`config.mk`:
```
export PLATFORM = ihp-sg13g2
export DESIGN_NAME = fetch_unit_flat
export DESIGN_NICKNAME = d
export VERILOG_FILES = /design/src/rtl/fetch_pkg.sv /design/src/rtl/fetch_if.sv /design/src/rtl/pc_next_calc.sv /design/src/rtl/fetch_unit.sv /design/src/flat_wrapper.sv
export SDC_FILE = /design/constraint.sdc
export NUM_CORES = 1
export LEC_CHECK = 0
export ABC_AREA = 1
export BUFFER_PORTS_ARGS = -buffer_cell sg13g2_buf_4
export CAP_MARGIN = 5
export CORE_ASPECT_RATIO = 1.2
export CORE_MARGIN = 22
export CORE_UTILIZATION = 50
export CTS_CLUSTER_SIZE = 5
export DETAILED_ROUTE_END_ITERATION = 12
export PLACE_DENSITY = 0.77
export SETUP_SLACK_MARGIN = 0.2
export SYNTH_ARGS = -nofsm -noshare
export SYNTH_HDL_FRONTEND = slang
export SYNTH_SLANG_ARGS = --single-unit
```
`constraint.sdc`:
```
create_clock -name clk -period 3.7 [get_ports clk]
set_input_delay 0.185 -clock clk [delete_from_list [all_inputs] [get_ports clk]]
set_output_delay 0.185 -clock clk [all_outputs]
set_load 0.01 [all_outputs]
```
`src/rtl/fetch_pkg.sv`:
```
// Shared types and constants for the instruction-fetch stage.
// Imported by the fetch unit and its next-PC helper.
package fetch_pkg;

  typedef enum logic [1:0] {
    FETCH,
    WAIT,
    HOLD
  } fetch_state_t;

  localparam logic [31:0] INSTR_NOP = 32'h0000_0013;  // addi x0,x0,0
  localparam int unsigned PC_INCR   = 4;

endpackage

```
`src/rtl/fetch_if.sv`:
```
// Instruction-memory bus: valid/ready request channel plus a valid-only response.
// The fetch unit is the master, instruction memory the slave.
interface fetch_if #(
  parameter int ADDR_WIDTH = 32,
  parameter int DATA_WIDTH = 32
);

  logic                  imem_req_valid;
  logic                  imem_req_ready;
  logic [ADDR_WIDTH-1:0] imem_addr;
  logic                  imem_rsp_valid;
  logic [DATA_WIDTH-1:0] imem_rsp_data;

  modport master (
    output imem_req_valid,
    output imem_addr,
    input  imem_req_ready,
    input  imem_rsp_valid,
    input  imem_rsp_data
  );

  modport slave (
    input  imem_req_valid,
    input  imem_addr,
    output imem_req_ready,
    output imem_rsp_valid,
    output imem_rsp_data
  );

endinterface

```
`src/rtl/pc_next_calc.sv`:
```
// Combinational next-PC selection: redirect, taken branch or sequential advance.
// All results are word-aligned and wrap modulo 2^ADDR_WIDTH.
module pc_next_calc
  import fetch_pkg::*;
#(
  parameter int ADDR_WIDTH = 32,
  parameter int DATA_WIDTH = 32
) (
  input  logic [ADDR_WIDTH-1:0] pc,
  input  logic                  PCsrc,
  input  logic [DATA_WIDTH-1:0] ImmOp,
  input  logic                  redirect_valid,
  input  logic [ADDR_WIDTH-1:0] redirect_addr,
  output logic [ADDR_WIDTH-1:0] pc_next
);

  localparam logic [ADDR_WIDTH-1:0] ALIGN_MASK = ~ADDR_WIDTH'(3);

  logic [ADDR_WIDTH-1:0] imm_ext;

  always_comb begin
    imm_ext = ADDR_WIDTH'($signed(ImmOp));
    if (redirect_valid) begin
      pc_next = redirect_addr & ALIGN_MASK;
    end else if (PCsrc) begin
      pc_next = (pc + imm_ext) & ALIGN_MASK;
    end else begin
      pc_next = pc + ADDR_WIDTH'(PC_INCR);
    end
  end

endmodule

```
`src/rtl/fetch_unit.sv`:
```
// Instruction-fetch stage: owns the PC, issues one imem request at a time and
// holds the returned instruction until decode consumes it or a redirect drops it.
module fetch_unit
  import fetch_pkg::*;
#(
  parameter int                    ADDR_WIDTH = 32,
  parameter int                    DATA_WIDTH = 32,
  parameter logic [ADDR_WIDTH-1:0] RESET_PC   = 32'h0000_0000
) (
  input  logic                  clk,
  input  logic                  rst,
  fetch_if.master               imem,
  output logic [DATA_WIDTH-1:0] instr,
  output logic                  instr_valid,
  input  logic                  instr_ready,
  output logic [ADDR_WIDTH-1:0] instr_pc,
  input  logic                  PCsrc,
  input  logic [DATA_WIDTH-1:0] ImmOp,
  input  logic                  redirect_valid,
  input  logic [ADDR_WIDTH-1:0] redirect_addr
);

  fetch_state_t          state;
  logic [ADDR_WIDTH-1:0] pc;
  logic [ADDR_WIDTH-1:0] pc_next;
  logic                  squash;

  pc_next_calc #(
    .ADDR_WIDTH(ADDR_WIDTH),
    .DATA_WIDTH(DATA_WIDTH)
  ) u_pc_next (
    .pc            (pc),
    .PCsrc         (PCsrc),
    .ImmOp         (ImmOp),
    .redirect_valid(redirect_valid),
    .redirect_addr (redirect_addr),
    .pc_next       (pc_next)
  );

  assign imem.imem_req_valid = (state == FETCH) && !rst;
  assign imem.imem_addr      = pc;

  always_ff @(posedge clk) begin
    if (rst) begin
      state       <= FETCH;
      pc          <= RESET_PC;
      squash      <= 1'b0;
      instr_valid <= 1'b0;
      instr       <= DATA_WIDTH'(INSTR_NOP);
      instr_pc    <= RESET_PC;
    end else begin
      if (redirect_valid || (state == HOLD && instr_ready)) begin
        pc <= pc_next;
      end
      unique case (state)
        FETCH: begin
          if (imem.imem_req_ready) begin
            state  <= WAIT;
            squash <= redirect_valid;
          end
        end
        WAIT: begin
          // A response coinciding with a redirect is dropped outright, so squash
          // only needs to cover responses still to come.
          if (imem.imem_rsp_valid) begin
            squash <= 1'b0;
            if (squash || redirect_valid) begin
              state <= FETCH;
            end else begin
              instr       <= imem.imem_rsp_data;
              instr_pc    <= pc;
              instr_valid <= 1'b1;
              state       <= HOLD;
            end
          end else if (redirect_valid) begin
            squash <= 1'b1;
          end
        end
        HOLD: begin
          if (redirect_valid || instr_ready) begin
            instr_valid <= 1'b0;
            state       <= FETCH;
          end
        end
        default: state <= FETCH;
      endcase
    end
  end

endmodule

```
`src/flat_wrapper.sv`:
```
// flat-port wrapper written by rule: the top's interface ports become plain ports
module fetch_unit_flat import fetch_pkg::*;
#(
  parameter int                    ADDR_WIDTH = 32,
  parameter int                    DATA_WIDTH = 32,
  parameter logic [ADDR_WIDTH-1:0] RESET_PC   = 32'h0000_0000
)
  (clk, rst, instr, instr_valid, instr_ready, instr_pc, PCsrc, ImmOp, redirect_valid, redirect_addr, imem_imem_req_valid, imem_imem_addr, imem_imem_req_ready, imem_imem_rsp_valid, imem_imem_rsp_data);
  fetch_if #(.ADDR_WIDTH(ADDR_WIDTH), .DATA_WIDTH(DATA_WIDTH)) imem_i ();
  input  logic clk;
  input  logic rst;
  output logic [DATA_WIDTH-1:0] instr;
  output logic instr_valid;
  input  logic instr_ready;
  output logic [ADDR_WIDTH-1:0] instr_pc;
  input  logic PCsrc;
  input  logic [DATA_WIDTH-1:0] ImmOp;
  input  logic redirect_valid;
  input  logic [ADDR_WIDTH-1:0] redirect_addr;
  output wire logic [$bits(imem_i.imem_req_valid)-1:0] imem_imem_req_valid;
  output wire logic [$bits(imem_i.imem_addr)-1:0] imem_imem_addr;
  input wire logic [$bits(imem_i.imem_req_ready)-1:0] imem_imem_req_ready;
  input wire logic [$bits(imem_i.imem_rsp_valid)-1:0] imem_imem_rsp_valid;
  input wire logic [$bits(imem_i.imem_rsp_data)-1:0] imem_imem_rsp_data;
  assign imem_imem_req_valid = imem_i.imem_req_valid;
  assign imem_imem_addr = imem_i.imem_addr;
  assign imem_i.imem_req_ready = imem_imem_req_ready;
  assign imem_i.imem_rsp_valid = imem_imem_rsp_valid;
  assign imem_i.imem_rsp_data = imem_imem_rsp_data;
  fetch_unit #(.ADDR_WIDTH(ADDR_WIDTH), .DATA_WIDTH(DATA_WIDTH), .RESET_PC(RESET_PC)) u_core (.clk(clk), .rst(rst), .imem(imem_i), .instr(instr), .instr_valid(instr_valid), .instr_ready(instr_ready), .instr_pc(instr_pc), .PCsrc(PCsrc), .ImmOp(ImmOp), .redirect_valid(redirect_valid), .redirect_addr(redirect_addr));
endmodule
```
=== Yosys cells after proc, flatten, opt, wreduce, memory -nomap -nowiden ===
Index checks and enable logic that the tools add are counted.

* Add/subtract/negate cells: 2
* Equality and inequality tests: 7
* Muxes and demuxes: 15
* Bitwise logic cells: 1
* Reduce and logical (&&, ||, !) cells: 13

{| class="wikitable"
|+ Operators with widths
! kind !! count
|-
| 32-bit 2-to-1 mux || 2
|-
| 32-bit by 3-bit adder with 32-bit output, second input constant || 1
|-
| 32-bit adder || 1
|-
| 3-bit AND reduction || 3
|-
| 2-bit 2-to-1 mux || 4
|-
| 2-bit inequality test, second input constant || 4
|-
| 1-bit 2-to-1 mux || 6
|-
| 2-bit one-hot mux with 3 select lines || 1
|-
| 1-bit one-hot mux with 2 select lines || 2
|-
| 4-bit AND reduction || 1
|-
| 2-bit nonzero test || 2
|-
| 1-bit logical OR || 3
|-
| 3-bit inequality test, second input constant || 1
|-
| 2-bit by 1-bit == test with 1-bit output, second input constant || 1
|-
| 2-bit == test, second input constant || 1
|-
| 1-bit logical AND || 2
|-
| 2-bit zero test || 1
|-
| 1-bit zero test || 1
|-
| 1-bit inverter || 1
|}

* Flip-flop bits (word level): 100
* Bits of input ports: 103
* Output and inout port bits: 98
* Logic and storage cells: 44

=== Logic depth before layout (Yosys ltp) ===
Gate-level depths: netlist of run 1.

* Word-level depth: 4
* Depth in mapped cells: 37
* Mapped depth without buffers: 37

=== Modules after synthesis ===
From an unflattened synthesis of run 1, not the netlist that was laid out.

* Cells, all modules: 962
* Area, all modules: 11996.1 sq um

{| class="wikitable"
|+ By module, submodules not included
! module !! instances !! cells each !! area an instance (sq um) !! seq. area each (sq um)
|-
| fetch_unit || 1 || 451 || 7747.5 || 4898.9
|-
| pc_next_calc || 1 || 511 || 4248.6 || 0.0
|}

=== Worst setup path after synthesis of run 1 ===
No wires, ideal clock.

* Kind: reg-to-reg
* Start: register u_core.pc[2] (netlist: u_core.imem.imem_addr[2])
* End: register u_core.pc[31] (netlist: u_core.imem.imem_addr[31])
* Setup time: 0.121 ns
* Arrival: 2.554 ns
* Slack: 1.026 ns
* Cell stages (with the launch flop): 38
* Buffers on the path: 0
* Cell sequence: dfrbpq_1 -> nand2_2 -> nor2_2 -> inv_2 -> nor2_2 -> inv_2 -> nor2_2 -> inv_2 -> nor2_2 -> inv_2 -> nor2_2 -> inv_2 -> nor2_2 -> inv_2 -> nor2_2 -> nand2_2 -> nor2_2 -> nand2_2 -> (+2 left out) -> nor2_2 -> nand2_2 -> nor2_2 -> nand2_2 -> nor2_2 -> nand2_2 -> nor2_2 -> nand2_2 -> nor2_2 -> nand2_2 -> nor4_2 -> nand2_2 -> nor2_2 -> xnor2_1 -> a21oi_1 -> nand2_1 -> nand2_2 -> a21oi_2

* Longest elaborated chain between the ends: 3
* Elaborated cells between the ends (all ways): 4
* Classes of those cells: add/sub (2); mux (2)

{| class="wikitable"
|+ RTL lines
! element !! line !! RTL
|-
| start: declaration || fetch_unit.sv:24 || <nowiki>logic [ADDR_WIDTH-1:0] pc;</nowiki>
|-
| start signal: assignment || fetch_unit.sv:53 || <nowiki>pc <= pc_next;</nowiki>
|-
| 32-bit by 3-bit adder with 32-bit output or 32-bit adder (tied branches) || pc_next_calc.sv:28, pc_next_calc.sv:26 ||
|-
| 32-bit 2-to-1 mux (*) || pc_next_calc.sv:25 || <nowiki>end else if (PCsrc) begin</nowiki>
|-
| 32-bit 2-to-1 mux (*) || pc_next_calc.sv:23 || <nowiki>if (redirect_valid) begin</nowiki>
|}

Mark *: on every way between the ends. The rest lies on a longest branch, timed or not.
A chain may end at the register's enable or synchronous reset.

=== Worst setup path in the final report of run 1 ===
Same ends and word-level chain as after synthesis.

==> run metrics, run 1 <==
WP buf/inv=6; CP Launch Type=register; Longest Clk Path Bufs=2; Final Skew=11.98 ps; clk sinks=96; routed vias/inst=5.265; Compound-Gate Fraction of Synth Area=between 20% and 30%; clock buffer count from CTS=17; Clock power frac=between 30% and 40%; crit path DAT=3250 ps; Seq/Total Area, Yosys=between 40% and 50%; drt drc=0; hold buffer count at cts=0; Setup Buffers After CTS=0; capture point of the worst reg-to-reg path=u_core.imem.imem_addr[31]; first-pass GRT wire length=about 40,000 um; xor/xnor share of the synthesized area=between 1 and 1.5%; antenna-violating nets left=0; sequential fraction of design power=between 50% and 60%; worst hold path class=primary input to register; largest family of logic cells by synthesized area=compound AO/OA/AOI/OAI gates; mean area per synthesized cell=approximately 13 um^2; min cycle time layout=around 3000 ps; Resized cells post-CTS=0; tapcell count=0; initial antenna violation count=0; Global Route Usage Sum=under 10%; Net Sw Frac=approximately a fifth; FF+latch count, synth=96; first drt pass iteration count=5; CP endpoint kind=register; Port Buffers=between 150 and 200; leakage=between 500 and 600 nW; synthesized cell area=between 0.01 and 0.015 mm^2; boundary pin count=201; Hold Crit Depth=3; final hold vios=0; Crit-path slowest cell=dfrbpq_1; Nets=around 1,300; Tcrit/Tclk final=a little over four fifths; Sw Pwr=approximately 0.00054 W; PwrDens=between 150 and 200 mW/mm^2; Routed Wire Length=26,400 um; critical-path maximum fanout=6; DP Worst Slack=roughly 640 ps; row cnt=43; crit-path leading delay family=simple AND/OR/NAND/NOR gates; Max Slew Vio Count=0; Setup CP Type=register to register; fraction of layout cells with a size suffix above 1=approximately a fifth; post-synthesis simple-gate area fraction=21.13%; Gate power share=roughly 14%; H-tree levels=4; Synth cell types=28; Max-cap violations=0; HP Start=imem_imem_rsp_data[31]; Die H=207.4 um; Critical Path RT=3870 ps; max-fanout violation count=1; pin count of the biggest net entering global routing=17; vias in the first global route=6,311; antenna diode count=0; die span in x=180.2 um; final core utilization=69.84%; Synth Warn #=1; WL/cell=between 20 and 25 um; Max stage delay on crit path=between 200 and 300 ps; Post-DP HPWL=between 20,000 and 25,000 um; Clock Latency Late Sink=roughly 300 ps; worst reg2reg setup slack=approximately 620 ps; RSZ-0062 raised after global routing=false; full die area=0.03738 mm^2; Most common cell on crit path=nor2_2; status=complete, but fails checks; Initial Util=between 50% and 60%; Setup-failing EPs final=0; Max Clk Rate=roughly 320 MHz; Hold Path End=u_core.instr[31]; mux share of post-synthesis cell area=0%; measured slew at the worst slew-check pin=approximately 380 ps; CTS clk-pin slew, worst paths=approximately 30 ps; Area Growth Syn to Fin=38.56%; root buf cell=buf_8; Final WS setup=~620 ps; CTS tree=built; peak supply drop=between 5 and 6 mV; DRT iter0 DRCs=230; gpl congestion=0.5625; via count=around 6,300; Syn Inst Count=between 800 and 900; Layout fillers=1,189; Slew headroom=84.85%; reg-to-reg startpoint=u_core.imem.imem_addr[2]; FF-to-FF path depth=37; Internal=around 0.0023 W; failing checks=fanout limit; floorplan core area=roughly 0.022 mm^2; TNS Setup=0 ps; grt total ovfl=0
==> metrics by stage <==
| step | cells | instance area, um^2 | hold WS (ps) | total power (W) |
|---|---|---|---|---|
| after floorplan | 978 | 11840 | 274.8 | 0.001715 |
| after global placement | 1182 | 14670 | 293.9 | 0.001886 |
| after detailed placement | 1182 | 14670 | 291.1 | 0.001892 |
| after CTS | 1199 | 15420 | 32.51 | 0.002852 |
| after global routing | 1199 | 15420 | 8.929 | 0.002937 |
| final | 1199 | 15420 | 48.11 | 0.002832 |
==> final cells by class <==
class / instances / area [um^2] / share of cell area [%]
clock buffer: 17 / 749.3 / 4.859
inverter: 143 / 798.3 / 5.177
timing repair buffer: 249 / 3201 / 20.76
tie: 100 / 725.8 / 4.706
sequential: 96 / 4703 / 30.50
multi-input combinational: 594 / 5244 / 34.00
==> state kept, by name, summed over array words and instances, names as in the netlist <==
register               cells
u_core.squash              1
u_core.instr_pc           30
u_core.imem.imem_addr     30
u_core.instr              32
u_core.instr_valid         1
u_core.state               2
==> cells in the mapped netlist <==
master	number	area, um^2
nor2_2	15	163.3
and2_1	5	45.36
tielo	1	7.258
nor2b_1	3	27.22
nand3b_1	8	101.6
a221oi_1	1	14.52
inv_4	1	10.89
dfrbpq_1	96	4703
tiehi	1	7.258
xnor2_1	7	101.6
a22oi_1	6	65.09
buf_1	39	283.0
nor3_1	4	36.29
nand3_1	44	399.2
nand2_1	120	870.9
a21oi_2	1	14.52
a21oi_1	155	1406
o21ai_1	133	1207
nor4_2	1	21.77
nand2_2	11	119.8
a21o_1	2	25.40
nand4_1	1	10.89
buf_4	6	87.09
nor2_1	59	428.2
xor2_1	4	58.06
inv_2	8	58.06
nand2b_1	14	127.0
inv_1	134	729.4
==> layout by cell type (no fill, tap or decap) <==
cell,netlist,routed
buf_4,6,192
a21oi_1,155,155
inv_1,134,134
o21ai_1,133,133
nand2_1,120,120
dfrbpq_1,96,96
tiehi,1,96
nor2_1,59,59
buf_1,39,57
nand3_1,44,44
buf_16,0,16
nor2_2,15,15
nand2b_1,14,14
nand2_2,11,11
inv_2,8,8
nand3b_1,8,8
xnor2_1,7,7
a22oi_1,6,6
and2_1,5,5
nor3_1,4,4
xor2_1,4,4
tielo,1,4
nor2b_1,3,3
a21o_1,2,2
inv_4,1,1
nor4_2,1,1
nand4_1,1,1
a221oi_1,1,1
a21oi_2,1,1
buf_8,0,1
==> routing by layer <==
| layer | wire length (um) | global-route usage, % | up-vias |
|---|---|---|---|
| Metal5 | 0 | 0 | - |
| Metal4 | 685 | 0.2590 | 0 |
| Metal3 | 11610 | 14.94 | 96 |
| Metal2 | 14110 | 24.12 | 2737 |
| Metal1 | - | - | 3480 |
==> tightest hold or removal path, stage by stage <==
cell and delay (ps):
buf_4 60, inv_1 30, a21oi_1 50
==> worst max-delay path by stage <==
stage,startpoint,end,cells past startpoint
2_1_floorplan,u_core.imem.imem_addr[2],u_core.imem.imem_addr[31],37
3_3_place_gp,u_core.imem.imem_addr[2],u_core.imem.imem_addr[31],37
3_5_place_dp,u_core.imem.imem_addr[2],u_core.imem.imem_addr[31],37
4_1_cts,u_core.imem.imem_addr[2],u_core.imem.imem_addr[31],37
5_1_grt,u_core.imem.imem_addr[2],u_core.imem.imem_addr[31],37
6_report,u_core.imem.imem_addr[2],u_core.imem.imem_addr[31],37
==> power by group through the flow <==
| stage | clock, W | combinational (W) | sequential (W) |
|---|---|---|---|
| after detailed placement | 0 | 0.000383 | 0.00151 |
| after global placement | 0 | 0.000377 | 0.00151 |
| after floorplan | 0 | 0.000204 | 0.00151 |
| after CTS | 0.000970 | 0.000385 | 0.00150 |
| after global routing | 0.00100 | 0.000431 | 0.00150 |
| final | 0.000951 | 0.000385 | 0.00150 |
==> kinds of logic (layout without fill, tap and decap cells) <==
logic type | Yosys count | in the layout
other | 2 | 100
buffers and inverters | 188 | 409
flip-flops | 96 | 96
XOR/XNOR | 11 | 11
AND/OR/NAND/NOR | 285 | 285
AO/OA/AOI/OAI | 298 | 298
Note: power is estimated with default switching activity, not from simulation.
==> run 2: changes to the inputs <==
CORE_UTILIZATION = 49   (was 50)
PLACE_DENSITY = 0.79   (was 0.77)
clock period = 2.75 ns   (was 3.7 ns; I/O delays follow)
==> run metrics, run 2 (same netlist as run 1, synthesis figures left out) <==
antenna diode count=0 (unchanged); Area Growth Syn to Fin=63.74%; row cnt=43 (unchanged); initial antenna violation count=0 (unchanged); max-fanout violation count=1 (unchanged); Nets=1,575 (+21%); Layout fillers=881 (-26%); clock buffer count from CTS=17 (unchanged); CP endpoint kind=register; first-pass GRT wire length=52,800 um (+31%); Hold Path End=u_core.instr[5]; Metal4 routed WL=4188 um (+510%); status=complete, but fails checks; clk sinks=96 (unchanged); CP Launch Type=register; failing checks=fanout limit, setup timing; CTS tree=built; gpl congestion=0.5646 (+0.37%); drt drc=0 (unchanged); pin count of the biggest net entering global routing=17 (unchanged); Layout Cells excl Fill=1,485 (+24%); boundary pin count=201 (unchanged); DRT iter0 DRCs=686 (+200%); Largest register FFs=32 (unchanged); Clock Latency Late Sink=300 ps (about the same); Crit-path slowest cell=dfrbpq_2; tapcell count=0 (unchanged); root buf cell=buf_8; HP Start=imem_imem_rsp_data[5]; measured slew at the worst slew-check pin=361.9 ps (-17.96 ps); RSZ-0062 raised after global routing=true; Final Skew=3.701 ps (-8.276 ps); leakage=420.1 nW (-17%); DP Worst Slack=-49.50 ps (-689.3 ps); WP buf/inv=34 (+28); min cycle time layout=3281 ps (+201.6 ps); Setup-failing EPs final=17 (+17); Max Clk Rate=304.8 MHz (-6.1%); critical-path maximum fanout=3 (-3); Max stage delay on crit path=210 ps (-50 ps); Port Buffers=192 (unchanged); Die H=209.1 um (+0.80%); FF-to-FF path depth=39 (+5.4%); Critical Path RT=2910 ps (-960 ps); Tcrit/Tclk final=119.3% (+36 points); routed vias/inst=5.618 (+6.7%); H-tree levels=4 (unchanged); peak supply drop=18.35 mV (+240%); floorplan core area=0.02231 mm^2 (+1.1%); fraction of layout cells with a size suffix above 1=25.12% (+4.6 points); Max-cap violations=0 (unchanged); Longest Clk Path Bufs=2 (unchanged); Most common cell on crit path=buf_2; CTS clk-pin slew, worst paths=30 ps (about the same); first drt pass iteration count=5 (unchanged); final core utilization=81.67% (+12 points); die span in x=181.6 um (+0.77%); wl on Metal2=18,350 um (+30%); WL/cell=24.66 um (+12%); most common cell after layout, fill and taps aside=buf_1; Max Slew Vio Count=0 (unchanged); PwrDens=225.0 mW/mm^2 (+23%); Initial Util=49.88% (-0.53 points); Metal3 wire length=14,040 um (+21%); vias in the first global route=7,591 (+20%); worst reg2reg setup slack=-530 ps (-1150 ps); Reg with most FFs=u_core.instr; Post-DP HPWL=22,920 um (+3.3%); worst hold margin=17.09 ps (-31.02 ps); most frequent cells in the layout=buf_1, buf_4, a21oi_1, o21ai_1, inv_1; via count=8,342 (+32%); capture point of the worst reg-to-reg path=u_core.imem.imem_addr[3]; worst hold path class=primary input to register; Global Route Usage Sum=12.19% (+2.7 points); full die area=0.03797 mm^2 (+1.6%); crit path DAT=3440 ps (+190 ps); Routed Wire Length=36,620 um (+39%); Hold Crit Depth=3 (unchanged); placed cells=1,206 (+2.0%); antenna-violating nets left=0 (unchanged); final hold vios=0 (unchanged); Setup CP Type=register to register; Slew headroom=85.57% (+0.72 points); grt total ovfl=0 (unchanged); reg-to-reg startpoint=u_core.imem.imem_addr[2]; TNS Setup=-4936 ps (-4936 ps); Final WS setup=-531.0 ps (-1152 ps); crit-path leading delay family=buffers and inverters
-- run 2: worst max-delay path by stage --
stage | start | endpoint | slack, ps | cells past startpoint
2_1_floorplan | u_core.imem.imem_addr[2] | u_core.imem.imem_addr[31] | 90 | 37
3_3_place_gp | u_core.imem.imem_addr[3] | u_core.imem.imem_addr[30] | 10 | 33
3_5_place_dp | u_core.imem.imem_addr[3] | u_core.imem.imem_addr[31] | -50 | 37
4_1_cts | u_core.imem.imem_addr[3] | u_core.imem.imem_addr[6] | 70 | 41
5_1_grt | u_core.imem.imem_addr[2] | u_core.imem.imem_addr[3] | -650 | 39
6_report | u_core.imem.imem_addr[2] | u_core.imem.imem_addr[3] | -530 | 39
-- run 2: layer usage --
metal,global-route usage (%),share of wire [%],up-vias
Metal5,0,0.098,-
Metal4,2.259,11,10
Metal1,-,-,4033
Metal2,32.37,50,3697
Metal3,16.25,38,602
-- run 2: through the flow --
| step | area, um^2 | total power, W |
|---|---|---|
| 2_1_floorplan | 11840 | 0.002308 |
| 5_1_grt | 18220 | 0.004244 |
| 3_5_place_dp | 14850 | 0.002553 |
| 6_report | 18220 | 0.004100 |
| 4_1_cts | 17680 | 0.004035 |
| 3_3_place_gp | 14850 | 0.002543 |
-- run 2: worst register-to-register path: cells and delay by family, from the launching register on --
kind                   cells  stage delay (ps)
AO/OA/AOI/OAI              2              200
buffers and inverters     34             2490
flip-flops                 1              210
AND/OR/NAND/NOR            3              240
-- run 2: cell type report --
cell class              instances  area (um^2)  area share [%]
multi-input cells             594         5449           29.90
tie cells                     100        725.8           3.982
inverters                     143        811.0           4.450
flip-flops and latches         96         4707           25.83
repair buffers                520         5674           31.13
clock buffers                  32        858.2           4.709
-- run 2: power breakdown --
group	total (W)	internal [W]	switching, W
registers	0.00202	0.00197	0.0000443
logic	0.000709	0.000341	0.000368
clock network	0.00138	0.000932	0.000444
total	0.00410	0.00324	0.000856
-- run 2: what timing repair did --
| action | in CTS | in global routing |
|---|---|---|
| pin swaps | 12 | 34 |
| setup buffers | 196 | 22 |
| hold buffers | 27 | 2 |
| resized for setup | 26 | 107 |
| endpoints found under the hold margin | 27 | 2 |
| setup endpoints to repair | 6 | 21 |
==> run 3: changes to the inputs <==
ABC_AREA = 0   (was 1)
BUFFER_PORTS_ARGS = default   (was -buffer_cell sg13g2_buf_4)
CAP_MARGIN = 40   (was 5)
CORE_UTILIZATION = 50   (was 49)
DONT_BUFFER_PORTS = 1   (was default)
PLACE_DENSITY = 0.69   (was 0.79)
==> run metrics, run 3 <==
Critical Path RT=2920 ps (about the same); Clock power frac=35.6% (+2.0 points); FF+latch count, synth=96 (unchanged); FF-to-FF path depth=11 (-72%); worst hold margin=-28.37 ps (-45.47 ps); synth cell count leaders=nand2_1, a21oi_1, dfrbpq_1, nor2_1, buf_1; Synth cell types=38 (+36%); Gate power share=10.3% (-7.0 points); clock buffer count from CTS=17 (unchanged); worst hold path class=primary input to register; placed cells=1,003 (-17%); Layout fillers=1,410 (+60%); Sw Pwr=0.0006932 W (-19%); min cycle time layout=2248 ps (-1033 ps); worst reg2reg setup slack=500 ps (+1030 ps); Final Skew=15.24 ps (+11.53 ps); Slew headroom=84.39% (-1.2 points); drt drc=0 (unchanged); final core utilization=58.22% (-23 points); Area Growth Syn to Fin=14.90%; most frequent cells in the layout=nand2_1, a21oi_1, dfrbpq_1, tiehi, nor2_1; Port Buffers=0 (-100%); Post-DP HPWL=23,980 um (+4.6%); Reg area=0.004703 mm^2 (about the same); mean area per synthesized cell=13.52 um^2 (+6.9%); full die area=0.04181 mm^2 (+10%); Nets=1,204 (-24%); CTS tree=built; Die H=219.6 um (+5.0%); tapcell count=0 (unchanged); PwrDens=248.7 mW/mm^2 (+11%); CP endpoint kind=register; final hold vios=8 (+8); critical-path maximum fanout=6 (+3); Net Sw Frac=18.87% (-2.0 points); Final WS setup=501.5 ps (+1033 ps); peak supply drop=3.124 mV (-83%); WL/cell=29.79 um (+21%); multi-input logic area=0.006886 mm^2 (+26%); routed vias/inst=6.353 (+13%); Tcrit/Tclk final=81.76% (-38 points); most common cell after layout, fill and taps aside=nand2_1; gpl congestion=0.6013 (+6.5%); grt total ovfl=0 (unchanged); Reg with most FFs=u_core.instr; hold buffer count at cts=66 (+140%); Longest Clk Path Bufs=2 (unchanged); Max stage delay on crit path=330 ps (+120 ps); Initial Util=50.67% (+0.79 points); Design Power=0.003674 W (-10%); post-synth top area cell=dfrbpq_1; Seq/Total Area, Yosys=36.59% (-5.7 points); first drt pass iteration count=4 (-1); Max Clk Rate=444.7 MHz (+46%); row cnt=46 (+7.0%); RSZ-0062 raised after global routing=false; Max Slew Vio Count=0 (unchanged); sequential fraction of design power=54.1% (+4.9 points); Max-cap violations=0 (unchanged); antenna diode count=0 (unchanged); Hold Path End=u_core.imem.imem_addr[24]; status=complete, but fails checks; vias in the first global route=6,695 (-12%); H-tree levels=4 (unchanged); Setup-failing EPs final=0 (-17); via count=6,982 (-16%); initial antenna violation count=0 (unchanged); Synth Warn #=1 (unchanged); Internal=0.002980 W (-8.1%); Setup Buffers After CTS=0 (-100%); die span in x=190.4 um (+4.8%); Syn Inst Count=951 (+8.1%); reg-to-reg startpoint=u_core.imem.imem_addr[3]; antenna-violating nets left=0 (unchanged); top post-synthesis cells by area=dfrbpq_1, nand2_1, a21oi_1; failing checks=hold timing, fanout limit; Most common cell on crit path=nand4_1; Routed Wire Length=32,740 um (-11%); root buf cell=buf_8; boundary pin count=201 (unchanged); Largest register FFs=32 (unchanged); CP Launch Type=register; max-fanout violation count=1 (unchanged); crit path DAT=2420 ps (-1020 ps); Clock Latency Late Sink=310 ps (about the same); fraction of layout cells with a size suffix above 1=2.366% (-23 points); TNS Setup=0 ps (+4936 ps); Global Route Usage Sum=10.31% (-1.9 points); Top FF cell, synth=dfrbpq_1; leakage=734.2 nW (+75%); pin count of the biggest net entering global routing=79 (+62); clk sinks=96 (unchanged); CTS clk-pin slew, worst paths=30 ps (about the same); measured slew at the worst slew-check pin=391.3 ps (+29.40 ps); top cell type's share of synthesized area=36.59% (-5.7 points); DP Worst Slack=508.0 ps (+557.5 ps); Hold Crit Depth=2 (-1); Crit-path slowest cell=o21ai_1; Resized cells post-CTS=0 (-100%); synthesized cell area=0.01286 mm^2 (+16%); cell with the most instances after synthesis=nand2_1; DRT iter0 DRCs=393 (-43%); Setup CP Type=register to register; HP Start=redirect_valid; capture point of the worst reg-to-reg path=u_core.imem.imem_addr[29]; first-pass GRT wire length=48,390 um (-8.3%); floorplan core area=0.02537 mm^2 (+14%); Layout Cells excl Fill=1,099 (-26%); critical path, cell by cell=buf_1, and2_1, a221oi_1, o21ai_1, nand4_1, nand4_1, nand4_1, nand2_1, mux2_1, and4_1, nor4_2
run 3: changes by cell type after synthesis, moves of 26 or more:
cell	previous run	this run
o21ai_1	133	53
nor3_1	4	36
inv_1	134	22
nand2_1	120	178
buf_1	39	65
a21oi_1	155	111
run 3: per-layer routing:
metal | GRT usage, % | routed length [um]
Metal2 | 26.53 | 16580
Metal3 | 15.91 | 14430
Metal4 | 0 | 1728
Metal5 | 0 | 0
run 3: through the flow:
step	area, um^2	hold WS [ps]
after floorplan	13570	236.3
after global placement	12850	226.0
after detailed placement	12850	223.3
after CTS	14680	2.379
after global routing	14770	2.294
final	14770	-28.37
run 3: power groups by stage:
| stage | Combinational (W) | Clock, W | Sequential [W] |
|---|---|---|---|
| 2_1_floorplan | 0.000314 | 0 | 0.00198 |
| 3_3_place_gp | 0.000290 | 0 | 0.00200 |
| 3_5_place_dp | 0.000293 | 0 | 0.00201 |
| 4_1_cts | 0.000369 | 0.00133 | 0.00199 |
| 5_1_grt | 0.000421 | 0.00138 | 0.00199 |
| 6_report | 0.000379 | 0.00131 | 0.00199 |
run 3: final cells by class:
class | instances | area share [%]
flip-flops and latches | 96 | 31.84
inverters | 22 | 0.8107
clock buffers | 17 | 5.073
multi-input cells | 728 | 46.62
repair buffers | 136 | 10.75
tie cells | 100 | 4.913
run 3: worst max-delay path: cells and delay by family, from the launching register on:
kind | cells | cell delay [ps]
simple gates | 7 | 1120
compound gates | 2 | 410
flops | 1 | 230
mux | 1 | 180
buf+inv | 1 | 160
run 3: worst max path at each step:
stage	to	from	slack [ps]	cells after the start
6_report	u_core.imem.imem_addr[29]	u_core.imem.imem_addr[3]	500	11
5_1_grt	u_core.imem.imem_addr[29]	u_core.imem.imem_addr[3]	270	11
4_1_cts	u_core.imem.imem_addr[18]	u_core.imem.imem_addr[3]	430	11
3_5_place_dp	u_core.imem.imem_addr[18]	u_core.imem.imem_addr[3]	510	11
3_3_place_gp	u_core.imem.imem_addr[18]	u_core.imem.imem_addr[3]	550	11
2_1_floorplan	u_core.imem.imem_addr[18]	u_core.imem.imem_addr[3]	830	13
run 3: kinds of logic (layout without fill, tap and decap cells):
family | after synthesis | in the layout | synth area share [%]
and+or+nand+nor | 472 | 472 | 31.97
AOI/OAI and AO/OA | 209 | 209 | 16.06
buffers and inverters | 125 | 175 | 9.739
DFF | 96 | 96 | 36.59
xor gates and xnor gates | 39 | 39 | 4.404
muxes | 8 | 8 | 1.129
other | 2 | 100 | 0.1129
